## config.mk

```make
export PLATFORM = asap7
export DESIGN_NAME = phyreg_freelist
export DESIGN_NICKNAME = d
export VERILOG_FILES = /design/src/rtl/phyreg_freelist.sv
export SDC_FILE = /design/constraint.sdc
export NUM_CORES = 1
export LEC_CHECK = 0
export BUFFER_PORTS_ARGS = -buffer_cell BUFx3_ASAP7_75t_R
export CORE_ASPECT_RATIO = 1.25
export CORE_MARGIN = 1.5
export CORE_UTILIZATION = 46
export CORNER = WC
export DETAILED_ROUTE_END_ITERATION = 10
export SLEW_MARGIN = 40
export SYNTH_ARGS = -nofsm -noshare
export SYNTH_HDL_FRONTEND = slang
export SYNTH_SLANG_ARGS = --single-unit
export TNS_END_PERCENT = 20
```

## constraint.sdc

```tcl
# times in ps, capacitances in fF
create_clock -name clk -period 782 [get_ports clk]
set_clock_uncertainty 20 [all_clocks]
set_input_delay 0 -clock clk [delete_from_list [all_inputs] [get_ports clk]]
set_output_delay 0 -clock clk [all_outputs]
set_load 0.5 [all_outputs]
```

## src/rtl/phyreg_freelist.sv

```systemverilog
// Physical register free list: circular FIFO of tags, self-filled after reset, show-ahead alloc_tag.
// alloc_ack is same-cycle combinational; a release into a full list is dropped and flagged sticky.
module phyreg_freelist #(
   parameter int LOG_RF_DEPTH = 32,
   parameter int PHY_RF_DEPTH = 128,
   localparam int FL_DEPTH    = PHY_RF_DEPTH - LOG_RF_DEPTH,
   localparam int TW          = $clog2(PHY_RF_DEPTH),
   localparam int CW          = $clog2(FL_DEPTH + 1)
) (
   input  logic          clk,
   input  logic          rst,
   input  logic          alloc_req,
   output logic          alloc_ack,
   output logic [TW-1:0] alloc_tag,
   input  logic          rel_valid,
   input  logic [TW-1:0] rel_tag,
   output logic [CW-1:0] free_count,
   output logic          empty,
   output logic          init_done,
   output logic          err_overflow
);

   localparam int PW = (FL_DEPTH > 1) ? $clog2(FL_DEPTH) : 1;
   localparam logic [PW-1:0] PTR_LAST = PW'(FL_DEPTH - 1);
   localparam logic [CW-1:0] CNT_FULL = CW'(FL_DEPTH);
   localparam logic [TW-1:0] TAG_BASE = TW'(LOG_RF_DEPTH);

   typedef enum logic {INIT, RUN} state_t;

   state_t        state, state_nxt;
   logic [TW-1:0] mem [FL_DEPTH];
   logic [PW-1:0] rd_ptr, wr_ptr;
   logic [CW-1:0] count;

   logic          wr_en;
   logic [TW-1:0] wr_dat;
   logic          rel_accept;
   logic          rel_drop;

   function automatic logic [PW-1:0] ptr_inc(input logic [PW-1:0] p);
      return (p == PTR_LAST) ? '0 : p + 1'b1;
   endfunction

   always_ff @(posedge clk) begin
      if (!rst) state <= INIT;
      else      state <= state_nxt;
   end

   always_comb begin
      state_nxt  = state;
      alloc_ack  = 1'b0;
      rel_accept = 1'b0;
      rel_drop   = 1'b0;
      wr_en      = 1'b0;
      wr_dat     = rel_tag;
      case (state)
         INIT: begin
            // wr_ptr doubles as the fill index: entry i holds tag LOG_RF_DEPTH+i
            wr_en  = 1'b1;
            wr_dat = TAG_BASE + TW'(wr_ptr);
            if (wr_ptr == PTR_LAST) state_nxt = RUN;
         end
         RUN: begin
            alloc_ack  = alloc_req && (count != '0);
            rel_accept = rel_valid && (count != CNT_FULL);
            rel_drop   = rel_valid && (count == CNT_FULL);
            wr_en      = rel_accept;
         end
         default: state_nxt = INIT;
      endcase
   end

   always_ff @(posedge clk) begin
      if (wr_en) mem[wr_ptr] <= wr_dat;
   end

   always_ff @(posedge clk) begin
      if (!rst) begin
         rd_ptr       <= '0;
         wr_ptr       <= '0;
         count        <= '0;
         err_overflow <= 1'b0;
      end else begin
         if (wr_en)     wr_ptr <= ptr_inc(wr_ptr);
         if (alloc_ack) rd_ptr <= ptr_inc(rd_ptr);
         case ({wr_en, alloc_ack})
            2'b10:   count <= count + 1'b1;
            2'b01:   count <= count - 1'b1;
            default: count <= count;
         endcase
         if (rel_drop) err_overflow <= 1'b1;
      end
   end

   // No bypass: a release into an empty list only shows up on the following cycle.
   assign alloc_tag  = mem[rd_ptr];
   assign free_count = count;
   assign empty      = (count == '0);
   assign init_done  = (state == RUN);

endmodule

```

## asap7_excerpts/config.mk

```make
# Some lines of asap7/config.mk
# The design's config.mk overrides what is set with ?=.
export DONT_USE_CELLS          = *x1p*_ASAP7* *xp*_ASAP7*
export DONT_USE_CELLS          += SDF* ICG*
export IO_PLACER_H             ?= M4
export IO_PLACER_V             ?= M5
export MIN_ROUTING_LAYER       ?= M2
export MIN_CLK_ROUTING_LAYER   ?= M4
export MAX_ROUTING_LAYER       ?= M7
```

## asap7_excerpts/tech.lef

```lef
# Some lines of asap7/lef/asap7_tech_1x_201209.lef
LAYER M1
  TYPE ROUTING ;
  DIRECTION VERTICAL ;
  PITCH 0.036 ;
  WIDTH 0.018 ;
END M1
LAYER M2
  TYPE ROUTING ;
  DIRECTION HORIZONTAL ;
  WIDTH 0.018 ;
  PITCH 0.045 0.036 ;
END M2
LAYER M3
  TYPE ROUTING ;
  DIRECTION VERTICAL ;
  PITCH 0.036 ;
  WIDTH 0.018 ;
END M3
LAYER M4
  TYPE ROUTING ;
  DIRECTION HORIZONTAL ;
  PITCH 0.048 ;
  WIDTH 0.024 ;
END M4
LAYER M5
  TYPE ROUTING ;
  DIRECTION VERTICAL ;
  PITCH 0.048 ;
  WIDTH 0.024 ;
END M5
LAYER M6
  TYPE ROUTING ;
  DIRECTION HORIZONTAL ;
  PITCH 0.064 ;
  WIDTH 0.032 ;
END M6
LAYER M7
  TYPE ROUTING ;
  DIRECTION VERTICAL ;
  PITCH 0.064 ;
  WIDTH 0.032 ;
  TYPE ROUTING ;
  DIRECTION VERTICAL ;
END M7
# Some lines of asap7/lef/asap7sc7p5t_28_R_1x_220121a.lef
SITE asap7sc7p5t
  CLASS CORE ;
  SIZE 0.054 BY 0.270 ;
END asap7sc7p5t
```

## asap7_excerpts/setRC.tcl

```tcl
# Some lines of asap7/setRC.tcl
# Resistance in kohm and capacitance in fF, per um of wire. Final timing uses extracted values instead.
set_layer_rc -layer M2 -resistance 4.62311E-02 -capacitance 1.84542E-01
set_layer_rc -layer M3 -resistance 3.63251E-02 -capacitance 1.53955E-01
set_layer_rc -layer M4 -resistance 2.03083E-02 -capacitance 1.89434E-01
set_layer_rc -layer M5 -resistance 1.93005E-02 -capacitance 1.71593E-01
set_layer_rc -layer M6 -resistance 1.18619E-02 -capacitance 1.76146E-01
set_layer_rc -layer M7 -resistance 1.25311E-02 -capacitance 1.47030E-01
set_wire_rc -signal -resistance 3.23151E-02 -capacitance 1.73323E-01
set_wire_rc -clock -resistance 5.13971E-02 -capacitance 1.44549E-01
```

## asap7_excerpts/cells.lib

```liberty
/* An excerpt, not the whole library; the values are those that the flow read. It holds, for a
   selection of cell families, the type with the most instances after synthesis (run 1). It also
   covers part of the worst setup path after synthesis (run 1). Some of that path's arcs have their
   delay table, in full. The other tables are samples, cut to their first index points. Units and
   nominal conditions, the same in each file, are given once. Everything else is left out. */
/* asap7/lib/NLDM/asap7sc7p5t_INVBUF_RVT_SS_nldm_220122.lib.gz */
library (asap7sc7p5t_INVBUF_RVT_SS_nldm_211120) {
  delay_model : table_lookup;
  capacitive_load_unit (1,ff);
  leakage_power_unit : "1pW";
  time_unit : "1ps";
  voltage_unit : "1V";
  input_threshold_pct_fall : 50;
  input_threshold_pct_rise : 50;
  nom_temperature : 100;
  nom_voltage : 0.63;
  output_threshold_pct_fall : 50;
  output_threshold_pct_rise : 50;
  slew_lower_threshold_pct_fall : 10;
  slew_lower_threshold_pct_rise : 10;
  slew_upper_threshold_pct_fall : 90;
  slew_upper_threshold_pct_rise : 90;
  operating_conditions (PVT_0P63V_100C) {
    process : 1;
    temperature : 100;
    voltage : 0.63;
  }
  lu_table_template (delay_template_7x7_x1) {
    variable_1 : input_net_transition;
    variable_2 : total_output_net_capacitance;
  }
  cell (BUFx3_ASAP7_75t_R) {
    area : 0.08748;
    pin (Y) {
      direction : output;
      function : "A";
      timing () {
        related_pin : "A";
        timing_sense : positive_unate;
        timing_type : combinational;
        cell_fall (delay_template_7x7_x1) {
          index_1 ("5, 10, 20, 40, 80, 160, 320");
          index_2 ("1.44, 2.88, 5.76, 11.52, 23.04, 46.08, 92.16");
          values ( \
            "24.8193, 28.1881, 33.8516, 43.8214, 62.7618, 100.097, 174.548", \
            "26.432, 29.8185, 35.4588, 45.4512, 64.3912, 101.754, 176.216", \
            "30.0864, 33.4763, 39.1304, 49.1311, 68.0859, 105.434, 179.877", \
            "37.0392, 40.4033, 46.0787, 56.0753, 74.8951, 112.239, 186.67", \
            "47.6339, 51.3206, 57.2445, 67.4644, 86.3942, 123.388, 197.774", \
            "61.529, 65.5229, 72.0153, 82.5057, 101.724, 138.992, 212.794", \
            "79.2514, 83.8899, 91.0093, 102.165, 121.673, 158.937, 233.361" \
          );
        }
      }
    }
    pin (A) {
      direction : input;
      capacitance : 0.587707;
    }
  }
  cell (INVx1_ASAP7_75t_R) {
    area : 0.04374;
    leakage_power () {
      value : 707.158;
    }
    pin (Y) {
      direction : output;
      function : "!A";
      timing () {
        related_pin : "A";
        timing_sense : negative_unate;
        timing_type : combinational;
        cell_rise (delay_template_7x7_x1) {
          index_1 ("5, 10, 20, 40, 80, 160, 320");
          index_2 ("0.72, 1.44, 2.88, 5.76, 11.52, 23.04, 46.08");
          values ( \
            "9.93603, 14.6233, 23.8787, 42.3144, 79.1168, 152.711, 299.817", \
            "11.7055, 16.4251, 25.6911, 44.1006, 80.8881, 154.471, 301.598", \
            "15.21, 20.0288, 29.3156, 47.7034, 84.4857, 158.116, 305.027", \
            "20.1677, 26.8262, 36.9058, 55.3468, 92.0173, 165.379, 312.396", \
            "26.7299, 36.0015, 49.924, 70.5385, 107.323, 180.453, 327.172", \
            "35.0102, 47.861, 67.3146, 96.2208, 137.845, 211.234, 357.597", \
            "45.5214, 63.2034, 89.6068, 130.32, 188.379, 272.288, 419.513" \
          );
        }
      }
    }
    pin (A) {
      direction : input;
      capacitance : 0.578766;
    }
  }
}
/* asap7/lib/NLDM/asap7sc7p5t_OA_RVT_SS_nldm_211120.lib.gz */
library (asap7sc7p5t_OA_RVT_SS_nldm_211120) {
  cell (OA21x2_ASAP7_75t_R) {
    area : 0.10206;
    leakage_power () {
      value : 2495.68;
    }
    pin (Y) {
      direction : output;
      function : "(A1 * B) + (A2 * B)";
    }
    pin (A1) {
      direction : input;
      capacitance : 0.513005;
    }
    pin (A2) {
      direction : input;
      capacitance : 0.542924;
    }
    pin (B) {
      direction : input;
      capacitance : 0.531608;
    }
  }
}
/* asap7/lib/NLDM/asap7sc7p5t_SEQ_RVT_SS_nldm_220123.lib */
library (asap7sc7p5t_SEQ_RVT_SS_nldm_220123) {
  power_lut_template (passive_power_template_7x1) {
    variable_1 : input_transition_time;
  }
  cell (DFFHQNx1_ASAP7_75t_R) {
    area : 0.2916;
    leakage_power () {
      value : 3148.24;
    }
    pin (QN) {
      direction : output;
      function : "IQN";
    }
    pin (CLK) {
      direction : input;
      capacitance : 0.446638;
      internal_power () {
        when : "(!D * !QN)";
        fall_power (passive_power_template_7x1) {
          index_1 ("5, 10");
          values ( \
            "0.451302, 0.449199" \
          );
        }
      }
    }
    pin (D) {
      direction : input;
      capacitance : 0.524726;
    }
    ff (IQN,IQNN) {
      clocked_on : "CLK";
      next_state : "!D";
    }
  }
}
/* asap7/lib/NLDM/asap7sc7p5t_SIMPLE_RVT_SS_nldm_211120.lib.gz */
library (asap7sc7p5t_SIMPLE_RVT_SS_nldm_211120) {
  lu_table_template (delay_template_7x7_x1) {
    variable_1 : input_net_transition;
    variable_2 : total_output_net_capacitance;
  }
  power_lut_template (power_template_7x7_x1) {
    variable_1 : input_transition_time;
    variable_2 : total_output_net_capacitance;
  }
  cell (AND2x2_ASAP7_75t_R) {
    area : 0.08748;
    pin (Y) {
      direction : output;
      function : "(A * B)";
      timing () {
        related_pin : "B";
        timing_sense : positive_unate;
        timing_type : combinational;
        cell_fall (delay_template_7x7_x1) {
          index_1 ("5, 10, 20, 40, 80, 160, 320");
          index_2 ("1.44, 2.88, 5.76, 11.52, 23.04, 46.08, 92.16");
          values ( \
            "28.4799, 33.1928, 41.1152, 55.6228, 83.7529, 139.663, 251.243", \
            "30.1334, 34.8366, 42.7967, 57.3146, 85.4659, 141.352, 252.937", \
            "33.7086, 38.4094, 46.3877, 60.9097, 89.1309, 145.002, 256.54", \
            "40.9098, 45.5245, 53.4123, 67.8477, 96.0312, 151.862, 263.44", \
            "52.0512, 57.0897, 65.2995, 79.9126, 107.983, 163.351, 274.894", \
            "67.3305, 72.7524, 81.4372, 96.4364, 124.595, 180.207, 290.629", \
            "87.5312, 93.6967, 103.125, 118.586, 147.11, 203.057, 314.595" \
          );
        }
      }
    }
    pin (A) {
      direction : input;
      capacitance : 0.447496;
    }
    pin (B) {
      direction : input;
      capacitance : 0.490388;
    }
  }
  cell (NAND2x1_ASAP7_75t_R) {
    area : 0.08748;
    leakage_power () {
      value : 1019.9;
    }
    pin (Y) {
      direction : output;
      function : "(!A) + (!B)";
      internal_power () {
        related_pin : "B";
        rise_power (power_template_7x7_x1) {
          index_1 ("5, 10, 20");
          index_2 ("0.72, 1.44");
          values ( \
            "0.154834, 0.159677", \
            "0.148475, 0.154539", \
            "0.143537, 0.146808" \
          );
        }
      }
    }
    pin (A) {
      direction : input;
      capacitance : 0.924899;
    }
    pin (B) {
      direction : input;
      capacitance : 0.924444;
    }
  }
}
```

The excerpt's cells in the synthesized netlist (run 1)
cells by type
  cell type         count  area (sq um)
  NAND2x1           1030   90.104
  DFFHQNx1          702    204.703
  OA21x2            702    71.646
  INVx1             266    11.635
  AND2x2            62     5.424
  BUFx3             21     1.837
  other types (31)  1055   118.929
  total             3838   504.278

Slew, load and delay along the worst setup path after synthesis (run 1)
Ideal clock, no wire load.

start of the path
  path kind = register -> register
  clock arrival at the launching flip-flop = 0.0 ps

arcs
  cell type  pins       transitions   input transition (ps)  output load (fF)  arc delay (ps)
  DFFHQNx1   CLK to QN  rise to fall  0.0                    0.59              65.6
  BUFx3      A to Y     fall to fall  28.9                   5.69              42.1
  INVx1      A to Y     fall to rise  26.4                   1.33              21.3
  BUFx2      A to Y     rise to rise  26.3                   5.47              46.0
  AND3x1     B to Y     rise to rise  44.4                   0.37              40.1
  AO32x1     B2 to Y    rise to rise  16.1                   1.11              38.9
  BUFx3      A to Y     rise to rise  26.6                   7.96              44.6
  FAx1       CI to CON  rise to fall  43.7                   2.93              52.6
  OR5x1      E to Y     fall to fall  76.5                   0.95              83.8
  NOR2x1     B to Y     fall to rise  29.3                   0.54              17.0
  OA21x2     A2 to Y    rise to rise  20.6                   0.86              32.3
  XNOR2x2    B to Y     rise to fall  15.9                   0.49              51.0
  AND2x2     B to Y     fall to fall  14.8                   0.52              28.9

end of the path
  arrival = 564.3 ps
  required time = 753.3 ps
  slack = 189.1 ps

==> results of run 1 <==
## report_power, final
| part | total (mW) | switching (mW) | internal [mW] |
|---|---|---|---|
| Sequential | 0.922 | 0.0258 | 0.894 |
| Clock | 0.612 | 0.288 | 0.324 |
| Combinational | 0.134 | 0.0526 | 0.0763 |
## registers in the layout, indices dropped and copies added (netlist names), named ones only
name / cells
mem: 672
free_count: 7
rd_ptr: 7
wr_ptr: 7
err_overflow: 1
init_done: 1
## worst reg2reg max path, delay by kind of cell (launching register included)
kind / cells / stage delay (ps)
buf+inv: 4 / 167
simple gates: 4 / 235
flops: 1 / 114
compound gates: 2 / 106
## through the flow
stage               TNS [ps]  setup slack [ps]
floorplan                  0               189
global placement           0               119
detailed placement         0               121
CTS                        0            0.0233
global route           -3.38             -2.64
finish                     0              12.7
## cells in the mapped netlist (7+ instances only)
| cell type | count | area share |
|---|---|---|
| AND2x2 | 62 | 0.011 |
| AND4x1 | 18 | 0.0036 |
| INVx1 | 266 | 0.023 |
| BUFx12f | 66 | 0.034 |
| OR3x1 | 70 | 0.012 |
| XNOR2x2 | 7 | 0.0022 |
| OR5x1 | 10 | 0.0023 |
| AOI22x1 | 9 | 0.0026 |
| AO22x1 | 9 | 0.0023 |
| OR2x2 | 84 | 0.015 |
| AO21x1 | 58 | 0.010 |
| AOI21x1 | 10 | 0.0023 |
| BUFx3 | 21 | 0.0036 |
| NOR2x1 | 14 | 0.0024 |
| OR4x1 | 63 | 0.013 |
| BUFx6f | 78 | 0.023 |
| AO33x2 | 23 | 0.0066 |
| AO32x1 | 8 | 0.0019 |
| BUFx2 | 222 | 0.032 |
| DFFHQNx1 | 702 | 0.41 |
| OA211x2 | 245 | 0.057 |
| OA21x2 | 702 | 0.14 |
| OAI21x1 | 13 | 0.0030 |
| AND3x1 | 25 | 0.0043 |
| NAND2x1 | 1030 | 0.18 |
## metal layers
layer	share of wire	track usage
M6	0	0
M3	0.50	0.213
M4	0.072	0.0148
M2	0.42	0.249
M7	0	0
M5	0.013	0.0119
## cell families (layout without fill, tap and decap cells)
kind of cell / Yosys count / count (layout)
buffers and inverters: 655 / 545
XOR/XNOR: 10 / 10
adder cells (fa/ha/maj): 1 / 1
flip-flops: 702 / 702
AND/OR/NAND/NOR: 1389 / 1389
AO/OA/AOI/OAI: 1081 / 1081
## worst max-delay path by stage
stage	startpoint	end	cells past startpoint	slack [ps]
CTS	flip-flop	alloc_tag[0]	9	0.02
global placement	flip-flop	alloc_tag[3]	10	119
finish	flip-flop	alloc_tag[1]	10	13
global route	flip-flop	alloc_tag[0]	8	-3
floorplan	init_done	free_count[6]	12	189
detailed placement	flip-flop	alloc_tag[3]	10	121
## layout make-up
cell class                 count  area, um2  share of cell area
clock buffer                  69       15.9              0.0314
clock inverter                 2      0.146            0.000288
inverter                     267       11.8              0.0233
multi-input combinational   2481        241               0.477
sequential                   702        205               0.405
tap                          341       9.94              0.0197
timing repair buffer         207       21.9              0.0432
## timing repair
item / in CTS / in global routing
resized for setup: 22 / 23
hold buffers: 30 / 2
pin swaps: 0 / 0
setup endpoints to repair: 7 / 7
cloned: 0 / 1
setup buffers: 0 / 5
endpoints found under the hold margin: 298 / 1
==> impl_metrics.ini, run 1 <==
[run_status]
outcome = finished clean

[yosys]
synth_nets = 3850
synth-compound-area-share = 0.229
yosys_register_bits = 702
ys_seq_area_frac = 0.406
synthAdderAreaFrac = 0.000405
netlist_instances = 3838
synth_comb_area_leader = simple AND/OR/NAND/NOR gates
yosysWarningCount = 1
synthSimpleGateAreaFrac = 0.246
async_flop_share = 0
syn_avg_cell_area_um2 = 0.131
synth-xor-area-share = 0.00318
synth_flop_cell = DFFHQNx1
yosysUniqueCellTypes = 37
netlist_area_um2 = 504

[cells_and_area]
mostFrequentLayoutCells = 1,030 x NAND2x1, 702 x OA21x2, 700 x DFFHQNx1
final_common_cell = NAND2x1
fin_nets = 3711
diodes = 0
final_area_um2 = 506
fin_cells = 4069
nFillCells = 5439
final_util = 0.465
drive_above_1_share = 0.383
area_growth_pct = 0.263

[clock_tree]
numCtsBuffers = 40
cts.sinks = 702
clk_latency_ps = 139
clk_pin_slew_worst_paths_ps = 25
cts_tree = done
cts_buffer_depth = 3
root_buffer = BUFx8
cts_max_level = 2

[timing]
hold_viol_final = 0
finalSetupViolations = 0
fmax_mhz = 1300
grt_setup_unrepaired = yes
worst_pin_slew_ps = 195
fin_crit_ps = 769
finalHoldWorstSlack_ps = 13.7
slew-limit-headroom = 0.391
report.final.slew_viol_count = 0
fin_crit_sh = 0.984

[min_path]
hold_class = input pin to flip-flop
holdPathEnd = mem[35][5]
min_from = rel_tag[5]
hold_depth = 6

[setup_path]
crit-reg2reg-launch = free_count[3]
crit_path_max_incr_delay_ps = 130
cp_max_fo = 47
crit_slowest_cell = DFFHQNx3
arrival_ps = 749
crit_buf_inv = 3
cp.required_ps = 762
crit_path_cell_trace = BUFx16f, BUFx6f, AND2x2, AO21x1, AO22x1, OAI21x1, AO21x1, AND4x1, OR3x1, BUFx3
r2r_end = mem[51][4]
start_kind = flip-flop
end_kind = primary output
path_common_cell = AO21x1
crit_type = flip-flop to primary output
r2r_setup_slack_ps = 113
cpLargestDelayFamily = simple AND/OR/NAND/NOR gates
worstRegToRegCells = 10

[detailed_routing]
wl_m4_um = 826
vias = 32358
antenna_left = 0
via_per_inst = 7.95
remaining_drc_errors = 0
drt_iter0_drc = 743
firstDrtPassIters = 4
totalWireLength_mm = 11.5
wire_per_inst_um = 2.81
wl_m3_mm = 5.71
wirelength_m2_mm = 4.77

[grt]
grt_first_pass_wirelength_mm = 16.6
grt_start_max_net_pins = 61
overflow = 0
grt_usage = 0.101
grt_pass1_vias = 27478

[placed_design]
placed_cell_area_um2 = 482
port-buffer-count = 28
gp_congestion = 0.576
dp.cells = 3928
dp_hpwl_mm = 7.46

[floorplanning]
coreArea_um2 = 1090
rows = 136
start_util = 0.464
die_area_um2 = 1310
die_y_um = 40.0
die_w_um = 32.6
pin_count = 29

[power_and_ir_drop]
ir_drop_v = 0.00150
powerDensity_nw_per_um2 = 3300
p_leak_nw = 7670
power.total_mw = 1.67

[run]
maxCapViolCount = 0
(Power assumes the default switching activity.)
==> run 2, diff against run 1 <==
BUFFER_PORTS_ARGS = default   (was -buffer_cell BUFx3_ASAP7_75t_R)
CTS_BUF_LIST = BUFx16f_ASAP7_75t_R   (was default)
DONT_BUFFER_PORTS = 1   (was default)
==> run 2 against run 1 <==
Global-route usage fell by 0.22 points. Combinational power fell by 4%. Clock power rose by 0.8%. Setup slack improved by 11 ps. Largest power group unchanged.
==> impl_metrics.ini, run 2 (synthesized netlist as in run 1, its figures left out) <==
[run_status]
outcome = finished clean

[cells_and_area]
largest_reg_flops = 672
mostFrequentLayoutCells = 1,030 x NAND2x1, 702 x OA21x2, 700 x DFFHQNx1
regMostFlops = mem
drive_above_1_share = 0.379
area_growth_pct = -0.0982
fin_nets = 3696
nFillCells = 5507
final_util = 0.464
final_common_cell = NAND2x1
final_area_um2 = 504
diodes = 0

[power_and_ir_drop]
p_leak_nw = 7630
ir_drop_v = 0.00187
powerDensity_nw_per_um2 = 3310
power.total_mw = 1.67

[grt]
grt_first_pass_wirelength_mm = 16.3
grt_usage = 0.0990
grt_pass1_vias = 26914
overflow = 0
grt_start_max_net_pins = 59

[setup_path]
cpLargestDelayFamily = simple AND/OR/NAND/NOR gates
crit_path_cell_trace = NOR2x1, BUFx3, OA211x2, OR4x1, OA211x2, AND4x1, OR3x1
crit_type = flip-flop to primary output
arrival_ps = 738
cp.required_ps = 762
crit_path_max_incr_delay_ps = 130
end_kind = primary output
crit_slowest_cell = DFFHQNx1
crit_buf_inv = 1
cp_max_fo = 21
path_common_cell = OA211x2
start_kind = flip-flop

[detailed_routing]
wl_m3_mm = 5.39
drt_iter0_drc = 669
via_per_inst = 7.92
wire_per_inst_um = 2.76
totalWireLength_mm = 11.2
wl_m4_um = 848
antenna_left = 0
vias = 32105
firstDrtPassIters = 4
remaining_drc_errors = 0
wirelength_m2_mm = 4.79

[floorplanning]
rows = 136
die_w_um = 32.6
die_y_um = 40.0
coreArea_um2 = 1090
pin_count = 29
start_util = 0.464
die_area_um2 = 1310

[placed_design]
pre_cts_ws_ps = 86.3
dp_hpwl_mm = 7.23
placed_cell_area_um2 = 480
gp_congestion = 0.567
port-buffer-count = 0

[clock_tree]
cts_buffer_depth = 3
clk_latency_ps = 112
cts.sinks = 702
cts_tree = done
cts_max_level = 2
clk_pin_slew_worst_paths_ps = 25
root_buffer = BUFx16f
numCtsBuffers = 40

[timing]
hold_viol_final = 0
finalSetupViolations = 0
fin_crit_sh = 0.969
tns_ps = 0
setup_slack_ps = 24.1
slew-limit-headroom = 0.388
fmax_mhz = 1320
fin_crit_ps = 758
grt_setup_unrepaired = no
worst_pin_slew_ps = 196
report.final.slew_viol_count = 0

[min_path]
hold_class = input pin to flip-flop

[run]
maxCapViolCount = 0
[run 2: what timing repair did]
action	4_1_cts	5_1_grt
hold buffers	36	4
hold endpoints to repair	200	31
setup endpoints to repair	0	3
setup buffers	0	1
resized for setup	0	0
[run 2: through the flow]
stage,cells,hold WS [ps]
3_5_place_dp,3898,-12.7
6_report,4055,9.82
4_1_cts,4006,1.98
3_3_place_gp,3866,-12.7
5_1_grt,4055,3.24
2_1_floorplan,3838,-2.23
[run 2: area by class of cell]
type,instances,area (um2),area share
multi-input combinational,2481,241,0.479
sequential,702,205,0.406
timing repair buffer,192,19.9,0.0395
clock buffer,44,14.1,0.0280
inverter,267,11.8,0.0234
tap,341,9.94,0.0197
clock inverter,28,2.16,0.00428
[run 2: worst register-to-register path: cells and delay by family (launching register included)]
| kind | cells | stage delay (ps) |
|---|---|---|
| simple gates | 4 | 261 |
| flops | 1 | 113 |
| buf+inv | 4 | 181 |
| compound gates | 2 | 104 |
[run 2: worst paths after layout]
| check | cells after the start | slack (ps) | start | to |
|---|---|---|---|---|
| max | 7 | 24 | flip-flop | alloc_tag[3] |
| min | 5 | 10 | rel_tag[1] | mem[16][1] |
| max reg2reg | 10 | 78 | free_count[3] | mem[59][5] |
| min reg2reg | 2 | 77 | mem[33][0] | mem[33][0] |
[run 2: routing by layer]
layer	GRT usage	up-vias	part of all wire
M1	-	12317	-
M6	0	0	0.00045
M3	0.199	1361	0.48
M7	0	-	0
M5	0.0117	4	0.014
M4	0.0203	109	0.076
M2	0.250	18314	0.43
[run 2: report_power, final]
group / internal, mW / total [mW] / switching [mW]
Combinational: 0.0726 / 0.128 / 0.0502
Clock: 0.313 / 0.617 / 0.304
Sequential: 0.894 / 0.922 / 0.0255
==> run 3, diff against run 2 <==
CTS_BUF_LIST = BUFx8_ASAP7_75t_R BUFx16f_ASAP7_75t_R   (was BUFx16f_ASAP7_75t_R)
clock period = 900 ps   (was 782 ps; I/O delays follow)
==> run 3 against run 2 <==
First-iteration DRC count fell by 0.45%. Via count fell by 0.25%. Setup slack improved by 49 ps. Hold slack improved by 1.2 ps. Critical path depth rose by 3. Die area did not move. Wire length barely moved. Sequential power fell by 13%. Combinational power fell by 14%. Core utilization barely moved. Register-to-register slack improved by 130 ps. Clock power fell by 16%. Critical endpoint unchanged.
==> impl_metrics.ini, run 3 (synthesized netlist as in run 1, its figures left out) <==
[timing]
grt_setup_unrepaired = no
report.final.slew_viol_count = 0
finalSetupViolations = 0
fmax_mhz = 1210
fin_crit_sh = 0.919
setup_slack_ps = 73.1
finalHoldWorstSlack_ps = 11.0
tns_ps = 0
fin_crit_ps = 827
worst_pin_slew_ps = 184
slew-limit-headroom = 0.424
hold_viol_final = 0

[cells_and_area]
diodes = 0
final_area_um2 = 504
area_growth_pct = -0.0577
multi_input_area_um2 = 241
nFillCells = 5517
mostFrequentLayoutCells = 1,030 x NAND2x1, 702 x OA21x2, 699 x DFFHQNx1
final_common_cell = NAND2x1
regMostFlops = mem
fin_nets = 3695
seq_area_um2 = 205
largest_reg_flops = 672
drive_above_1_share = 0.378

[detailed_routing]
wl_m3_mm = 5.58
wl_m4_um = 790
via_per_inst = 7.90
antenna_left = 0
remaining_drc_errors = 0
vias = 32024
wire_per_inst_um = 2.76
firstDrtPassIters = 4
totalWireLength_mm = 11.2
wirelength_m2_mm = 4.64
drt_iter0_drc = 666

[power_and_ir_drop]
p_leak_nw = 7650
powerDensity_nw_per_um2 = 2840
ir_drop_v = 0.00126

[setup_path]
end_kind = primary output
cp_max_fo = 25
start_kind = flip-flop
cp.required_ps = 880
crit_type = flip-flop to primary output
r2r_setup_slack_ps = 205
arrival_ps = 807

[floorplanning]
die_w_um = 32.6
die_y_um = 40.0
pin_count = 29
rows = 136
die_area_um2 = 1310
start_util = 0.464
coreArea_um2 = 1090

[clock_tree]
numCtsBuffers = 40
clk_latency_ps = 143
cts_tree = done
root_buffer = BUFx8
cts_buffer_depth = 3
cts.sinks = 702
cts_resized = 0
clk_pin_slew_worst_paths_ps = 25
cts_max_level = 2

[grt]
grt_pass1_vias = 27289
overflow = 0
grt_first_pass_wirelength_mm = 16.4
grt_start_max_net_pins = 72
grt_usage = 0.0994

[min_path]
hold_class = input pin to flip-flop

[run_status]
outcome = finished clean

[placed_design]
port-buffer-count = 0
pre_cts_ws_ps = 205
dp_hpwl_mm = 7.24
gp_congestion = 0.569
placed_cell_area_um2 = 480

[run]
maxCapViolCount = 0
-- run 3: layout make-up --
cell class | count | area share
clock inverters | 26 | 0.00396
clock buffers | 47 | 0.0270
repair buffers | 191 | 0.0411
well taps | 341 | 0.0197
multi-input cells | 2481 | 0.478
inverters | 267 | 0.0234
flip-flops and latches | 702 | 0.406
-- run 3: final timing paths --
| path | start | cells after the start | endpoint |
|---|---|---|---|
| setup reg to reg | init_done | 10 | free_count[6] |
| hold / removal | rel_tag[3] | 6 | mem[27][3] |
| hold reg to reg | mem[40][1] | 2 | mem[40][1] |
| setup / recovery | flip-flop | 10 | alloc_tag[3] |
-- run 3: worst max-delay path, stage by stage, from the launching register on --
cell	delay (ps)
DFFHQNx3	139
INVx6	50
BUFx16f	54
BUFx16f	39
BUFx3	67
NAND2x1	21
OA211x2	58
OR4x1	63
OA211x2	56
AND4x1	31
OR3x1	57
-- run 3: routing by layer --
metal	GRT usage	vias up	part of all wire
M2	0.239	18280	0.41
M6	0	0	0
M3	0.210	1335	0.50
M5	0.0135	0	0.015
M1	-	12316	-
M7	0	-	0
M4	0.0177	93	0.071
-- run 3: report_power, final --
part	switching [mW]	leakage, nW	internal, mW	total, mW
clock	0.259	320	0.259	0.518
sequential	0.0223	1810	0.777	0.801
combinational	0.0421	5520	0.0625	0.110
total	0.324	7650	1.10	1.43
-- run 3: metrics by stage --
stage               cells  total power, mW  utilization
floorplan            3838            0.925            -
global placement     3847            0.931        0.435
detailed placement   3914            0.932        0.442
CTS                  4033             1.43        0.460
global route         4055             1.46        0.464
finish               4055             1.43        0.464
-- run 3: what timing repair did --
| item | in CTS | in global routing |
|---|---|---|
| endpoints found under the hold margin | 177 | 9 |
| hold buffers | 46 | 2 |
| setup buffers | 0 | 0 |
